===== src/rtl/fsm_change_dispenser.sv =====
`default_nettype none
// +--------------------------------------------------------------------------+
// | Module      : fsm_change_dispenser                                       |
// | Description : Pays out change (credit - price, in 5-unit coins) through  |
// |               a coin hopper. Ten-coins are used first, with five-coins   |
// |               filling in when the tens run out. Each coin is requested   |
// |               with a held request that waits for hopper_ack. The block   |
// |               keeps the coin inventory and flags infeasible payouts and  |
// |               hopper timeouts.                                           |
// | Ports       : clk, reset (sync, active-high)                             |
// |               start/credit/price - payout request, taken only in IDLE    |
// |               refill             - reload inventories, only in IDLE      |
// |               hopper_ack         - hopper released the requested coin    |
// |               coin_T/coin_F      - coin requests, held until ack         |
// |               busy/done/error    - status (done/error are 1-cycle pulses)|
// |               tens_left/fives_left - current inventory                   |
// | Revision    : 1.0 - initial release                                      |
// +--------------------------------------------------------------------------+
module fsm_change_dispenser #(
  parameter int W           = 6,
  parameter int INIT_TENS   = 4,
  parameter int INIT_FIVES  = 4,
  parameter int CW          = 4,
  parameter int ACK_TIMEOUT = 15
) (
  input  logic          clk,
  input  logic          reset,
  input  logic          start,
  input  logic [W-1:0]  credit,
  input  logic [W-1:0]  price,
  input  logic          refill,
  input  logic          hopper_ack,
  output logic          coin_T,
  output logic          coin_F,
  output logic          busy,
  output logic          done,
  output logic          error,
  output logic [CW-1:0] tens_left,
  output logic [CW-1:0] fives_left
);

  // Plan arithmetic is done one bit wider than the widest operand so that
  // the feasibility compare never truncates.
  localparam int PW = ((W > CW) ? W : CW) + 1;
  localparam int TW = (ACK_TIMEOUT < 2) ? 1 : $clog2(ACK_TIMEOUT + 1);

  typedef enum logic [2:0] {
    S_IDLE  = 3'd0,
    S_CHECK = 3'd1,
    S_ISSUE = 3'd2,
    S_WAIT  = 3'd3,
    S_GAP   = 3'd4,
    S_DONE  = 3'd5,
    S_ERR   = 3'd6
  } state_t;

  state_t         r_state;
  logic [W-1:0]   r_credit;
  logic [W-1:0]   r_price;
  logic [PW-1:0]  r_n_tens;
  logic [PW-1:0]  r_n_fives;
  logic [TW-1:0]  r_timer;

  logic [PW-1:0]  w_chg;
  logic [PW-1:0]  w_half;
  logic [PW-1:0]  w_tens;
  logic [PW-1:0]  w_nt;
  logic [PW-1:0]  w_nf;
  logic           w_short;
  logic           w_nf_over;
  logic           w_timeout;

  // Payout plan: as many tens as change and inventory allow, rest in fives.
  always_comb begin
    w_short   = (r_credit < r_price);
    w_chg     = PW'(r_credit) - PW'(r_price);
    w_half    = w_chg >> 1;
    w_tens    = PW'(tens_left);
    w_nt      = (w_half < w_tens) ? w_half : w_tens;
    w_nf      = w_chg - (w_nt << 1);
    w_nf_over = (w_nf > PW'(fives_left));
    w_timeout = (r_timer == TW'(ACK_TIMEOUT - 1));
  end

  always_ff @(posedge clk) begin
    if (reset) begin
      r_state    <= S_IDLE;
      r_credit   <= '0;
      r_price    <= '0;
      r_n_tens   <= '0;
      r_n_fives  <= '0;
      r_timer    <= '0;
      coin_T     <= 1'b0;
      coin_F     <= 1'b0;
      busy       <= 1'b0;
      done       <= 1'b0;
      error      <= 1'b0;
      tens_left  <= CW'(INIT_TENS);
      fives_left <= CW'(INIT_FIVES);
    end else begin
      done  <= 1'b0;
      error <= 1'b0;
      case (r_state)
        S_IDLE: begin
          // Refill lands before CHECK, so a simultaneous start sees it.
          if (refill) begin
            tens_left  <= CW'(INIT_TENS);
            fives_left <= CW'(INIT_FIVES);
          end
          if (start) begin
            r_credit <= credit;
            r_price  <= price;
            busy     <= 1'b1;
            r_state  <= S_CHECK;
          end
        end

        S_CHECK: begin
          if (w_short || w_nf_over) begin
            error   <= 1'b1;
            r_state <= S_ERR;
          end else begin
            r_n_tens  <= w_nt;
            r_n_fives <= w_nf;
            r_state   <= S_ISSUE;
          end
        end

        S_ISSUE: begin
          r_timer <= '0;
          if (r_n_tens != '0) begin
            coin_T  <= 1'b1;
            r_state <= S_WAIT;
          end else if (r_n_fives != '0) begin
            coin_F  <= 1'b1;
            r_state <= S_WAIT;
          end else begin
            done    <= 1'b1;
            r_state <= S_DONE;
          end
        end

        S_WAIT: begin
          if (hopper_ack) begin
            // Ack takes priority over a timeout landing in the same cycle.
            coin_T <= 1'b0;
            coin_F <= 1'b0;
            if (coin_T) begin
              r_n_tens  <= r_n_tens - PW'(1);
              tens_left <= tens_left - CW'(1);
            end else begin
              r_n_fives  <= r_n_fives - PW'(1);
              fives_left <= fives_left - CW'(1);
            end
            r_state <= S_GAP;
          end else if (w_timeout) begin
            coin_T  <= 1'b0;
            coin_F  <= 1'b0;
            error   <= 1'b1;
            r_state <= S_ERR;
          end else begin
            r_timer <= r_timer + TW'(1);
          end
        end

        // One dead cycle so the request is low for at least two cycles
        // (GAP + ISSUE) between coins.
        S_GAP: r_state <= S_ISSUE;

        S_DONE, S_ERR: begin
          busy    <= 1'b0;
          r_state <= S_IDLE;
        end

        default: begin
          coin_T  <= 1'b0;
          coin_F  <= 1'b0;
          busy    <= 1'b0;
          r_state <= S_IDLE;
        end
      endcase
    end
  end

endmodule
`default_nettype wire


===== config.mk =====
export PLATFORM = ihp-sg13g2
export DESIGN_NAME = fsm_change_dispenser
export DESIGN_NICKNAME = d
export VERILOG_FILES = /design/src/rtl/fsm_change_dispenser.sv
export SDC_FILE = /design/constraint.sdc
export NUM_CORES = 1
export LEC_CHECK = 0
export ABC_AREA = 1
export BUFFER_PORTS_ARGS = -buffer_cell sg13g2_buf_2
export CAP_MARGIN = 5
export CORE_ASPECT_RATIO = 1.2
export CORE_MARGIN = 20
export CORE_UTILIZATION = 45
export DETAILED_ROUTE_END_ITERATION = 12
export PLACE_DENSITY = 0.67
export SETUP_SLACK_MARGIN = 0.3
export SYNTH_ARGS = -nofsm -noshare
export SYNTH_HDL_FRONTEND = slang
export SYNTH_SLANG_ARGS = --single-unit
export TNS_END_PERCENT = 5

===== constraint.sdc =====
create_clock -name clk -period 1.8 [get_ports clk]
set_input_delay 0.18 -clock clk [delete_from_list [all_inputs] [get_ports clk]]
set_output_delay 0.18 -clock clk [all_outputs]
set_load 0.05 [all_outputs]

# Word-level counts from Yosys, hierarchy flattened
# Index checks and enable logic that the tools add are counted.
[classes]
n_addsub = 7
n_lt_le_gt_ge = 3
n_eq_ne = 19
mux = 40
bitwise = 3
n_reduce_logical = 20
[op_table]
columns = ["op", "n"]
rows = [
  ["2-to-1 mux 7 bit", 6],
  ["2-to-1 mux 4 bit", 7],
  ["one-hot mux 7 bit (2 select lines)", 2],
  ["one-hot mux 4 bit (2 select lines)", 3],
  ["!= test 2 bit (second input constant)", 11],
  ["AND reduction 4 bit", 5],
  ["2-to-1 mux 3 bit", 6],
  ["one-hot mux 3 bit (5 select lines)", 1],
  ["nonzero test 7 bit", 2],
  ["subtractor 7 x 1 -> 7 bit (second input constant)", 2],
  ["2-to-1 mux 1 bit", 10],
  ["== test 3 bit (second input constant)", 3],
  ["subtractor 4 x 1 -> 4 bit (second input constant)", 2],
  ["> comparator 7 x 4 -> 1 bit", 1],
  ["subtractor 6 x 6 -> 7 bit", 1],
  ["subtractor 7 bit", 1],
  ["== test 3 x 2 -> 1 bit (second input constant)", 2],
  ["< comparator 6 x 4 -> 1 bit", 1],
  ["< comparator 6 bit", 1],
  ["2-to-1 mux 6 bit", 1],
  ["one-hot mux 1 bit (3 select lines)", 2],
  ["AND reduction 2 bit", 3],
  ["AND reduction 3 bit", 2],
  ["nonzero test 2 bit", 3],
  ["11 further kinds", 14],
]
[word_totals]
reg_bits = 46
in_bits = 17
out_inout_bits = 13
word_cells = 105

# Depth between registers and ports, before layout
# Gate-level depths: netlist of the first run.
[logic_depth]
word_depth = 8
depth_mapped = 25
mapped_depth_nobuf = 25

# Worst setup path before layout of the first run
# No wires, ideal clock.
[synth_path]
path_type = "register to register"
start = "reg r_credit[0]"
end = "reg r_n_fives[0]"
setup_ns = 0.118
arrival_ns = 1.692
required_ns = 1.682
slack_ns = -0.009
path_stages_with_launch = 24
n_path_buf = 1
period_less_slack_ns = 1.809
cell_sequence = "dfrbpq_1 inv_1 nand2_1 a21oi_1 xor2_1 nand2_2 nand2_2 nand2_2 a21oi_2 nor2_2 nor2_2 nand2_2 buf_4 nand3_1 nand2_2 nor2_2 nor2_1 nor2_2 nand2_2 nand2_2 nand2_2 nor2b_2 nand2_1 nor2b_1"
[synth_via]
elab_chain_cells = 8
word_cells_on_any_way = 11
cone_classes = "add/sub (2); order compare (3); eq/ne (1); mux (3); reduce/logical (2)"
[synth_lines]
columns = ["item", "line_no", "rtl"]
rows = [
  ["from (decl)", "58", "logic [W-1:0] r_credit;"],
  ["from (signal assigned)", "111", "r_credit <= credit;"],
  ["subtractor 6 x 6 -> 7 bit", "76", "w_chg = PW'(r_credit) - PW'(r_price);"],
  ["< comparator 6 x 4 -> 1 bit", "79", "w_nt = (w_half < w_tens) ? w_half : w_tens;"],
  ["2-to-1 mux 6 bit", "79", ""],
  ["subtractor 7 bit", "80", "w_nf = w_chg - (w_nt << 1);"],
  ["> comparator 7 x 4 -> 1 bit", "81", "w_nf_over = (w_nf > PW'(fives_left));"],
  ["logical OR 1 bit", "119", "if (w_short || w_nf_over) begin"],
  ["!= test 2 bit (no source line)", "n/a", ""],
  ["AND reduction 4 bit (no source line)", "n/a", ""],
  ["to (signal assigned)", "124", "r_n_fives <= w_nf;"],
  ["to (signal assigned)", "152", "r_n_fives <= r_n_fives - PW'(1);"],
  ["to (decl)", "61", "logic [PW-1:0] r_n_fives;"],
]
# Several ways; a longest one is shown, not always the timed one. The select of a mux whose other input is x is not followed.
# A chain may end at the register's enable or synchronous reset.

# Worst setup path in the final report of the first run
[layout_path]
start = "reg r_credit[1]"
end = "reg r_n_fives[1]"
# The elaborated chain is that of the path after synthesis.

==> results.md, run 1 <==
- Count of state elements after synthesis: 46
- Hold Vio Cnt, Final: 0
- Hold_buf cts: 0
- Pre-CTS WS: -0.222 ns
- DRC viols: 0
- ANT cells: 0
- Critical Path Fanout Max: 7
- Setup WS post-layout: -0.284 ns
- First-pass GRT wire length: 16.7 mm
- Synth warn: 1
- Placed inst area: 6410 um^2
- I/O pin count: 30
- Switching Fraction: 40.7%
- Status: complete, but fails checks
- Sum of negative setup slack: -4.13 ns
- Largest net degree at the start of global routing: 9
- Via density: roughly 5
- Slew @ Worst Pin: 0.236 ns
- Die Span Y: between 150 and 200 um
- Final setup fails: 16
- Final ANT Viol Nets: 0
- Hold WC Path Type: in2reg
- Flop pwr share: between 30% and 40%
- Tcrit/Tclk final: 116%
- Crit-path slowest cell: dfrbpq_2
- Number of global-route vias before repair: approximately 3000
- Max-fanout violation count: 0
- Clock power share: under 10%
- Core box area: 11800 um^2
- DP Wirelength: 7.94 mm
- Max H-tree Level: 3
- Post-synthesis sequential area ratio: approximately two fifths
- CP required: 1.92 ns
- Crit path time final: between 2 and 2.5 ns
- Layout Utilization: 57.5%
- Yosys cell types: 26
- Max frequency: 0.480 GHz
- Violated checks: negative setup slack
- CTS tree: built
- Clk slew on worst S/H paths: ~0.04 ns
- Max_cap viols: 0
- Vias: 3025
- CTS Root Cell: buf_4
- Post-Syn Area: around 5500 um^2
- P per Cell Area: ~830 nW/um^2
- Max incr delay on CP: 0.19 ns
- Worst setup SP type: flip-flop
- Chip width: 140 um
- Cell family with most CP delay: simple AND/OR/NAND/NOR gates
- Net Sw Power: 0.00229 W
- DR pass1 iterations: 4
- Sink Count: 46
- Critical Setup Path Class: reg2reg
- Worst Skew: around 0.0049 ns
- Post-route cell area: about 6800 um^2
- Well Taps: 0
- Initial Utilization: 46.4%
- WL/cell: between 15 and 20 um
- Nets: a little over 600
- Gr usage total: 6.41%
- Site row count: 31
- Pint: roughly 0.0033 W
- First-iteration detailed-routing DRC count: 117
- Die area: ~23000 um^2
- RSZ-0062 raised after global routing: yes
- WP buf/inv: 8
- Worst hold slack: 0.107 ns
- Max Root-Sink Buffers: 2
- Share of cells above drive strength 1: ~15%
- Routability Congestion: between 0.4 and 0.5
- Initial antenna violation count: 0
- Avg Inst Size Synth: ~13 um^2
- CP Capture Type: flip-flop
- VDD IR max: slightly below 0.02 V
- Leakage: between 300 and 400 nW
- Gate power share: a little under three fifths
- WL final: around 10 mm
- CTS Buf Count: 9
- Clock Latency Late Sink: approximately 0.23 ns
- IO buf count: 29
- GRT overflow: 0
- Worst slew margin: approximately nine tenths
- Critical path, cell by cell: buf_2, nor2_2, nor2_2, xnor2_1, buf_1, buf_1, buf_1, buf_1, buf_1, buf_1, buf_2, and2_1, o21ai_1, nor2_2, nor2_2, nor2_2, nor2_2, nand2_2, nand2_2, nand2_2, nor2b_2, nand2_1, nor2b_1
- Synth Instances: approximately 440
- Max Slew Vio Count: 0
- Arrival time at the worst endpoint: around 2.2 ns
- Area delta synth->final: 23.9%
==> power groups by stage <==
stage	Combinational, W	Clock [W]	Sequential, W
6_report	0.00318	0.000414	0.00203
4_1_cts	0.00301	0.000440	0.00203
3_5_place_dp	0.00291	0	0.00205
3_3_place_gp	0.00284	0	0.00204
5_1_grt	0.00358	0.000475	0.00206
2_1_floorplan	0.00196	0	0.00213
==> registers in the layout, summed over array words and instances, names as in the netlist, 3 cells and up <==
register,cells
r_n_fives,7
r_n_tens,7
r_state,3
tens_left,4
fives_left,4
r_credit,6
r_timer,4
r_price,6
==> cells in the final DEF (no fill, tap or decap), types with 15 or more instances in the layout <==
cell	instances
nand2_1	89
buf_1	77
inv_1	60
nor2_1	47
tiehi	46
dfrbpq_1	43
a21oi_1	35
o21ai_1	33
buf_2	33
nand3_1	19
nor2b_1	16
nor2_2	15
nand2_2	15
==> timing repair <==
action / 4_1_cts / 5_1_grt
endpoints found under the setup margin: 18 / 26
pin swaps: 8 / 20
endpoints found under the hold margin: 0 / 0
gates resized for setup: 7 / 14
setup buffers: 15 / 3
==> tightest hold or removal path, cell delays in order <==
cell and delay (ns):
buf_2 0.06, inv_1 0.03, a21oi_1 0.05
==> cells by family after synthesis <==
group / share of synthesized area [%]
compound gates: 13.2
buf+inv: 7.85
xor+xnor: 3.46
simple gates: 34.0
other cells: 0.133
flops: 41.3
==> synth_stat cells, drive strengths merged <==
cell type / n / area (um^2)
a21oi: 41 / 383
a22oi: 1 / 10.8
tiehi: 1 / 7.26
inv: 61 / 334
nand3: 19 / 172
dfrbpq: 46 / 2250
nand2b: 2 / 18.1
xnor2: 9 / 131
nor3: 9 / 81.6
nor2: 62 / 479
a221oi: 2 / 29.0
o21ai: 33 / 299
nand4: 8 / 87.1
nand3b: 1 / 12.7
or2: 1 / 9.07
nor2b: 18 / 171
nand2: 104 / 795
xor2: 4 / 58.1
buf: 11 / 94.3
and2: 3 / 27.2
==> final cells by class <==
type	instances	area, um^2
Tie cell	46	334
Timing Repair Buffer	110	858
Multi-Input combinational cell	317	2830
Sequential cell	46	2260
Fill cell	712	5000
Clock inverter	2	10.9
Clock buffer	9	131
Inverter	61	337
==> metrics by stage <==
stage / cells / power [W]
2_1_floorplan: 481 / 0.00409
3_3_place_gp: 562 / 0.00487
3_5_place_dp: 562 / 0.00496
4_1_cts: 588 / 0.00549
5_1_grt: 591 / 0.00612
6_report: 591 / 0.00563
==> final timing paths <==
check | startpoint | endpoint | slack (ns) | cells after the start
worst max register to register | r_credit[1]$_SDFFE_PP0P_ | r_n_fives[1]$_SDFFE_PP0P_ | -0.28 | 23
worst min-delay path | price[5] | r_price[5]$_SDFFE_PP0P_ | 0.11 | 3
worst min register to register | r_timer[3]$_SDFFE_PP0P_ | r_timer[3]$_SDFFE_PP0P_ | 0.29 | 2
worst max-delay path | r_credit[1]$_SDFFE_PP0P_ | r_n_fives[1]$_SDFFE_PP0P_ | -0.28 | 23
==> layer usage <==
metal / part of all wire [%] / wire length [um] / GRT usage [%]
Metal5: 0 / 0 / 0
Metal2: 56 / 5720 / 17.1
Metal3: 38 / 3880 / 9.03
Metal4: 5.5 / 554 / 0.557
Note: power is estimated with default switching activity, not from simulation.
==> inputs of run 2 (changes only) <==
--- a/config.mk
+++ b/config.mk
@@ -9,9 +9,7 @@
 export BUFFER_PORTS_ARGS = -buffer_cell sg13g2_buf_2
 export CAP_MARGIN = 5
-export CORE_ASPECT_RATIO = 1.2
 export CORE_MARGIN = 20
 export CORE_UTILIZATION = 45
 export DETAILED_ROUTE_END_ITERATION = 12
-export PLACE_DENSITY = 0.67
 export SETUP_SLACK_MARGIN = 0.3
 export SYNTH_ARGS = -nofsm -noshare
==> constraint.sdc (replaced) <==
create_clock -name clk -period 2.05 [get_ports clk]
set_input_delay 0.205 -clock clk [delete_from_list [all_inputs] [get_ports clk]]
set_output_delay 0.205 -clock clk [all_outputs]
set_load 0.02 [all_outputs]
==> run 2 against run 1 <==
  * The run still ends with negative setup slack unresolved
  * Setup slack improved by 0.24 ns
  * Power decreased by 19%
  * Largest cell class unchanged
  * Sequential cell count unchanged
  * Register-to-register slack improved by 0.24 ns
==> results.md, run 2 (synthesis results as in run 1) <==
- FF-to-FF Start: r_credit[1]$_SDFFE_PP0P_ (unchanged)
- CP startpoint: r_credit[1]$_SDFFE_PP0P_ (unchanged)
- Max incr delay on CP: 0.19 ns (about the same)
- Flop pwr share: 38.9% (was 36.1%)
- Max-fanout violation count: 0 (unchanged)
- Post-Place Cells: 520 (was 562)
- Gr usage total: 6.33% (was 6.41%)
- Sink Count: 46 (unchanged)
- Crit-path slowest cell: dfrbpq_2 (unchanged)
- Largest regs: r_n_fives x7, r_n_tens x7 (unchanged)
- Most frequent cells in the layout: nand2_1 (86), inv_1 (60), nor2_1 (52) (was nand2_1 (89), buf_1 (77), inv_1 (60))
- Max Slew Vio Count: 0 (unchanged)
- WP buf/inv: 2 (was 8)
- Max_cap viols: 0 (unchanged)
- CTS Buf Count: 9 (unchanged)
- Cell family with most CP delay: simple AND/OR/NAND/NOR gates (unchanged)
- Critical Setup Path Class: reg2reg (unchanged)
- Chip width: 150 um (was 140 um)
- Reg2Reg Depth: 24 (was 23)
- CP Capture Point: r_n_tens[1]$_SDFFE_PP0P_ (was r_n_fives[1]$_SDFFE_PP0P_)
- Sum of negative setup slack: -0.165 ns (was -4.13 ns)
- Flop-to-flop setup slack: -0.04 ns (was -0.28 ns)
- Clk slew on worst S/H paths: 0.05 ns (was 0.04 ns)
- Max Root-Sink Buffers: 2 (unchanged)
- Most frequent CP cell: nand2_2
- Final setup fails: 10 (was 16)
- Initial Utilization: 47.1% (was 46.4%)
- RSZ-0062 raised after global routing: yes (unchanged)
- WL/cell: 17.8 um (was 17.2 um)
- Critical Path Fanout Max: 8 (was 7)
- Setup WS post-layout: -0.0426 ns (was -0.284 ns)
- Routability Congestion: 0.493 (was 0.497)
- Max frequency: 0.478 GHz (was 0.480 GHz)
- Worst setup SP type: flip-flop (unchanged)
- First-iteration detailed-routing DRC count: 156 (was 117)
- Die Span Y: 150 um (was 161 um)
- Die area: 22500 um^2 (was 22600 um^2)
- Status: complete, but fails checks (unchanged)
- Area delta synth->final: 19.0% (was 23.9%)
- Clock power share: 8.1% (was 7.4%)
- Max H-tree Level: 3 (unchanged)
- CP required: 2.18 ns (was 1.92 ns)
- R2r endpoint: r_n_tens[1]$_SDFFE_PP0P_ (was r_n_fives[1]$_SDFFE_PP0P_)
- CTS Root Cell: buf_4 (unchanged)
- Tcrit/Tclk final: 102% (was 116%)
- IO buf count: 29 (unchanged)
- WL final: 9.89 mm (was 10.2 mm)
- Pint: 0.00274 W (was 0.00334 W)
- Site row count: 28 (was 31)
- Initial antenna violation count: 0 (unchanged)
- Final cell count without fillers: 555 (was 591)
- Final ANT Viol Nets: 0 (unchanged)
- Slew @ Worst Pin: 0.461 ns (was 0.236 ns)
- Net Sw Power: 0.00184 W (was 0.00229 W)
- Critical path, cell by cell: buf_1, nor2_2, nor2_2, xnor2_1, nor2_2, nand2_2, nand2_2, nand2_2, a21oi_2, nor2_2, nor2_2, nand2_2, buf_2, nand3_1, nand2_2, nor2_2, nor2_1, nor2_2, nand2_2, nand2_2, nand2_2, nor2b_2, nand2_1, nor2b_1 (was buf_2, nor2_2, nor2_2, xnor2_1, buf_1, buf_1, buf_1, buf_1, buf_1, buf_1, buf_2, and2_1, o21ai_1, nor2_2, nor2_2, nor2_2, nor2_2, nand2_2, nand2_2, nand2_2, nor2b_2, nand2_1, nor2b_1)
- Via density: 5.33 (was 5.12)
- First-pass GRT wire length: 16.1 mm (was 16.7 mm)
- Hold_buf cts: 0 (unchanged)
- Power Total: 0.00458 W (was 0.00563 W)
- Arrival time at the worst endpoint: 2.22 ns (was 2.21 ns)
- CTS tree: built (unchanged)
- Vias: 2957 (was 3025)
- Share of cells above drive strength 1: 14.6% (about the same)
- I/O pin count: 30 (unchanged)
- DR pass1 iterations: 4 (unchanged)
- Fillers: 689 (was 712)
- Number of global-route vias before repair: 2851 (was 2953)
- DP Wirelength: 7.76 mm (was 7.94 mm)
- Crit path time final: 2.09 ns (was 2.08 ns)
- Hold WC Path Type: in2reg (unchanged)
- GRT overflow: 0 (unchanged)
- Largest net degree at the start of global routing: 9 (unchanged)
- Layout Utilization: 56.0% (was 57.5%)
- Violated checks: negative setup slack (unchanged)
- Switching Fraction: 40.2% (was 40.7%)
- Leakage: 337 nW (was 334 nW)
- Worst Skew: 0.0109 ns (was 0.00486 ns)
- ANT cells: 0 (unchanged)
- VDD IR max: 0.0127 V (was 0.0196 V)
- Nets: 572 (was 608)
- Well Taps: 0 (unchanged)
- Core box area: 11600 um^2 (was 11800 um^2)
- Pre-CTS WS: -0.0265 ns (was -0.222 ns)
- Most common cell after layout, fill and taps aside: nand2_1 (unchanged)
- Gate power share: 52.9% (was 56.5%)
- Clock Latency Late Sink: 0.24 ns (was 0.23 ns)
- CP Capture Type: flip-flop (unchanged)
- Hold Vio Cnt, Final: 0 (unchanged)
- DRC viols: 0 (unchanged)
- Levels on crit path: 24 (was 23)
- Worst slew margin: 81.6% (was 90.6%)
- P per Cell Area: 706 nW/um^2 (was 833 nW/um^2)
## run 2: area by class of cell
class / instances / area (um^2) / area share, %
clock buffer: 9 / 131 / 2.01
clock inverter: 2 / 10.9 / 0.168
inverter: 61 / 337 / 5.20
multi-input combinational: 317 / 2820 / 43.4
sequential: 46 / 2260 / 34.8
tie: 46 / 334 / 5.15
timing repair buffer: 74 / 599 / 9.23
## run 2: metal layers
metal   vias to the layer above  global-route usage, %  wire length, um
Metal4                        0                      0              332
Metal5                        -                      0                0
Metal1                     1607                      -                -
Metal2                     1284                   16.3             5260
Metal3                       66                   9.83             4290
## run 2: power groups by stage
| stage | clock, W | sequential, W | combinational [W] |
|---|---|---|---|
| after floorplan | 0 | 0.00180 | 0.00172 |
| after global placement | 0 | 0.00180 | 0.00217 |
| after detailed placement | 0 | 0.00181 | 0.00221 |
| after CTS | 0.000392 | 0.00179 | 0.00232 |
| after global routing | 0.000422 | 0.00182 | 0.00272 |
| final | 0.000372 | 0.00178 | 0.00243 |
## run 2: metrics by stage
step | hold WS [ns] | area, um^2
final | 0.118 | 6490
after global routing | 0.102 | 6490
after CTS | 0.107 | 6410
after detailed placement | 0.286 | 6110
after global placement | 0.281 | 6110
after floorplan | 0.258 | 5780
## run 2: worst min path at each step
stage,cells after the start,endpoint,from
finish,3,r_price[2]$_SDFFE_PP0P_,price[2]
global route,3,r_price[2]$_SDFFE_PP0P_,price[2]
CTS,3,r_price[2]$_SDFFE_PP0P_,price[2]
detailed placement,2,coin_F$_SDFFE_PP0P_,coin_F$_SDFFE_PP0P_
global placement,2,r_timer[3]$_SDFFE_PP0P_,r_timer[3]$_SDFFE_PP0P_
floorplan,1,busy$_SDFFE_PP0P_,reset
## run 2: worst register-to-register path: stages, from the launching register on
cell and delay, ns:
dfrbpq_2 0.19, buf_1 0.08, nor2_2 0.07, nor2_2 0.05, xnor2_1 0.15, nor2_2 0.10, nand2_2 0.07, nand2_2 0.04
nand2_2 0.05, a21oi_2 0.09, nor2_2 0.05, nor2_2 0.05, nand2_2 0.12, buf_2 0.12, nand3_1 0.05, nand2_2 0.05
nor2_2 0.05, nor2_1 0.04, nor2_2 0.05, nand2_2 0.05, nand2_2 0.07, nand2_2 0.08, nor2b_2 0.15, nand2_1 0.08
nor2b_1 0.08
## run 2: what timing repair did
action / CTS / global route
endpoints found under the hold margin: 0 / 0
resized for setup: 8 / 10
setup buffers: 18 / 6
endpoints found under the setup margin: 16 / 21
pin swaps: 15 / 15
==> inputs of run 3 (changes only) <==
Settings changed: PLACE_DENSITY from default to 0.69.
==> run 3 against run 2 <==
  * The flow still finishes with violations (negative setup slack)
  * Via count fell by 2.1%
  * Die area did not move
  * Critical path depth did not move
  * Sequential share of layout area rose by 0.084 points
  * Clock power fell by 1%
  * Critical path type unchanged
==> results.md, run 3 (synthesis results as in run 1) <==
- Status: complete, but fails checks (unchanged)
- Violated checks: negative setup slack (unchanged)
- GRT overflow: 0 (unchanged)
- Site row count: 28 (unchanged)
- Die Span Y: 150 um (unchanged)
- Gr usage total: 6.23% (was 6.33%)
- Initial antenna violation count: 0 (unchanged)
- Largest regs: r_n_fives x7, r_n_tens x7 (unchanged)
- Critical Setup Path Class: reg2reg (unchanged)
- Most common cell after layout, fill and taps aside: nand2_1 (unchanged)
- Leakage: 337 nW (about the same)
- Chip width: 150 um (unchanged)
- CTS Buf Count: 9 (unchanged)
- Area delta synth->final: 19.0% (unchanged)
- Max_cap viols: 0 (unchanged)
- Final setup fails: 6 (was 10)
- CTS tree: built (unchanged)
- Initial Utilization: 47.1% (unchanged)
- Max H-tree Level: 3 (unchanged)
- Largest net degree at the start of global routing: 9 (unchanged)
- Max Root-Sink Buffers: 2 (unchanged)
- Nets: 571 (was 572)
- Share of cells above drive strength 1: 15.3% (was 14.6%)
- Sink Count: 46 (unchanged)
- Post-Place Cells: 528 (was 520)
- Power Total: 0.00462 W (was 0.00458 W)
- I/O pin count: 30 (unchanged)
- ANT cells: 0 (unchanged)
- Max frequency: 0.485 GHz (was 0.478 GHz)
- Reg2Reg Depth: 24 (unchanged)
- Hold WC Path Type: in2reg (unchanged)
- Max-fanout violation count: 0 (unchanged)
- DR pass1 iterations: 4 (unchanged)
- Well Taps: 0 (unchanged)
- Tcrit/Tclk final: 101% (was 102%)
- Worst hold slack: 0.126 ns (was 0.118 ns)
- Clk slew on worst S/H paths: 0.05 ns (about the same)
- Layout Utilization: 56.0% (unchanged)
- CTS Root Cell: buf_4 (unchanged)
- P per Cell Area: 713 nW/um^2 (was 706 nW/um^2)
- Via density: 5.23 (was 5.33)
- Number of global-route vias before repair: 2795 (was 2851)
- VDD IR max: 0.00962 V (was 0.0127 V)
- RSZ-0062 raised after global routing: yes (unchanged)
- Final cell count without fillers: 554 (was 555)
- Final ANT Viol Nets: 0 (unchanged)
- Flop-to-flop setup slack: -0.01 ns (was -0.04 ns)
- Pre-CTS WS: -0.00719 ns (was -0.0265 ns)
- Hold Vio Cnt, Final: 0 (unchanged)
- Routability Congestion: 0.497 (was 0.493)
- Hold_buf cts: 0 (unchanged)
- First-iteration detailed-routing DRC count: 145 (was 156)
- Slew @ Worst Pin: 0.242 ns (was 0.461 ns)
- Crit path time final: 2.06 ns (was 2.09 ns)
- DRC viols: 0 (unchanged)
- DP Wirelength: 7.74 mm (was 7.76 mm)
- Worst Skew: 0.00615 ns (was 0.0109 ns)
- Core box area: 11600 um^2 (unchanged)
- Worst slew margin: 90.4% (was 81.6%)
- Setup WS post-layout: -0.0131 ns (was -0.0426 ns)
- Vias: 2895 (was 2957)
- WL/cell: 17.8 um (about the same)
- Worst setup SP type: flip-flop (unchanged)
- Critical Path Fanout Max: 8 (unchanged)
- WL final: 9.86 mm (was 9.89 mm)
- Max Slew Vio Count: 0 (unchanged)
- IO buf count: 29 (unchanged)
- Clock Latency Late Sink: 0.24 ns (about the same)
- CP Capture Type: flip-flop (unchanged)
- Hold path depth: 3 (unchanged)
- First-pass GRT wire length: 15.8 mm (was 16.1 mm)
- Die area: 22500 um^2 (unchanged)
- CP required: 2.18 ns (about the same)
- Arrival time at the worst endpoint: 2.19 ns (was 2.22 ns)
- Most frequent cells in the layout: nand2_1 (85), inv_1 (61), nor2_1 (52) (was nand2_1 (86), inv_1 (60), nor2_1 (52))
## run 3: worst max-delay path, cell delays in order, from the launching register on
cell      delay [ns]
dfrbpq_2        0.20
buf_2           0.08
nor2_2          0.06
nor2_2          0.05
xnor2_1         0.13
nor2_2          0.09
nand2_2         0.07
nand2_2         0.04
nand2_2         0.06
a21oi_2         0.09
nor2_2          0.05
nor2_2          0.06
nand2_2         0.11
buf_2           0.12
nand3_1         0.05
nand2_2         0.05
nor2_2          0.05
nor2_2          0.04
nor2_2          0.05
nand2_2         0.05
nand2_2         0.07
nand2_2         0.07
nor2b_2         0.15
nand2_1         0.08
nor2b_1         0.07
## run 3: layout make-up
type	instances	area, um^2
clock buffers	9	131
clock inverters	2	10.9
fillers	711	5100
inverters	61	339
multi-input cells	317	2820
flip-flops and latches	46	2260
tie cells	46	334
repair buffers	73	588
## run 3: through the flow
step | TNS, ns | area, um^2
2_1_floorplan | 0 | 5780
3_5_place_dp | -0.00785 | 6170
3_3_place_gp | 0 | 6170
5_1_grt | -2.19 | 6490
4_1_cts | 0 | 6410
6_report | -0.0518 | 6490
## run 3: final timing paths
path,endpoint,from
worst max-delay path,r_n_tens[1]$_SDFFE_PP0P_,r_credit[1]$_SDFFE_PP0P_
worst min-delay path,r_credit[4]$_SDFFE_PP0P_,credit[4]
worst max register to register,r_n_tens[1]$_SDFFE_PP0P_,r_credit[1]$_SDFFE_PP0P_
worst min register to register,r_credit[1]$_SDFFE_PP0P_,r_credit[1]$_SDFFE_PP0P_
## run 3: what timing repair did
action,4_1_cts,5_1_grt
setup buffers,9,6
gates cloned,0,0
pin swaps,9,14
gates resized for setup,10,11
endpoints found under the hold margin,0,0
setup endpoints to repair,16,16
## run 3: where the power goes
group / internal (W) / switching [W] / total (W)
Clock: 0.000164 / 0.000203 / 0.000368
Sequential: 0.00163 / 0.000161 / 0.00179
Combinational: 0.000970 / 0.00149 / 0.00246
## run 3: per-layer routing
metal	GRT usage [%]	routed length (um)
Metal2	16.0	5440
Metal3	9.58	4140
Metal4	0.0834	269
Metal5	0	5
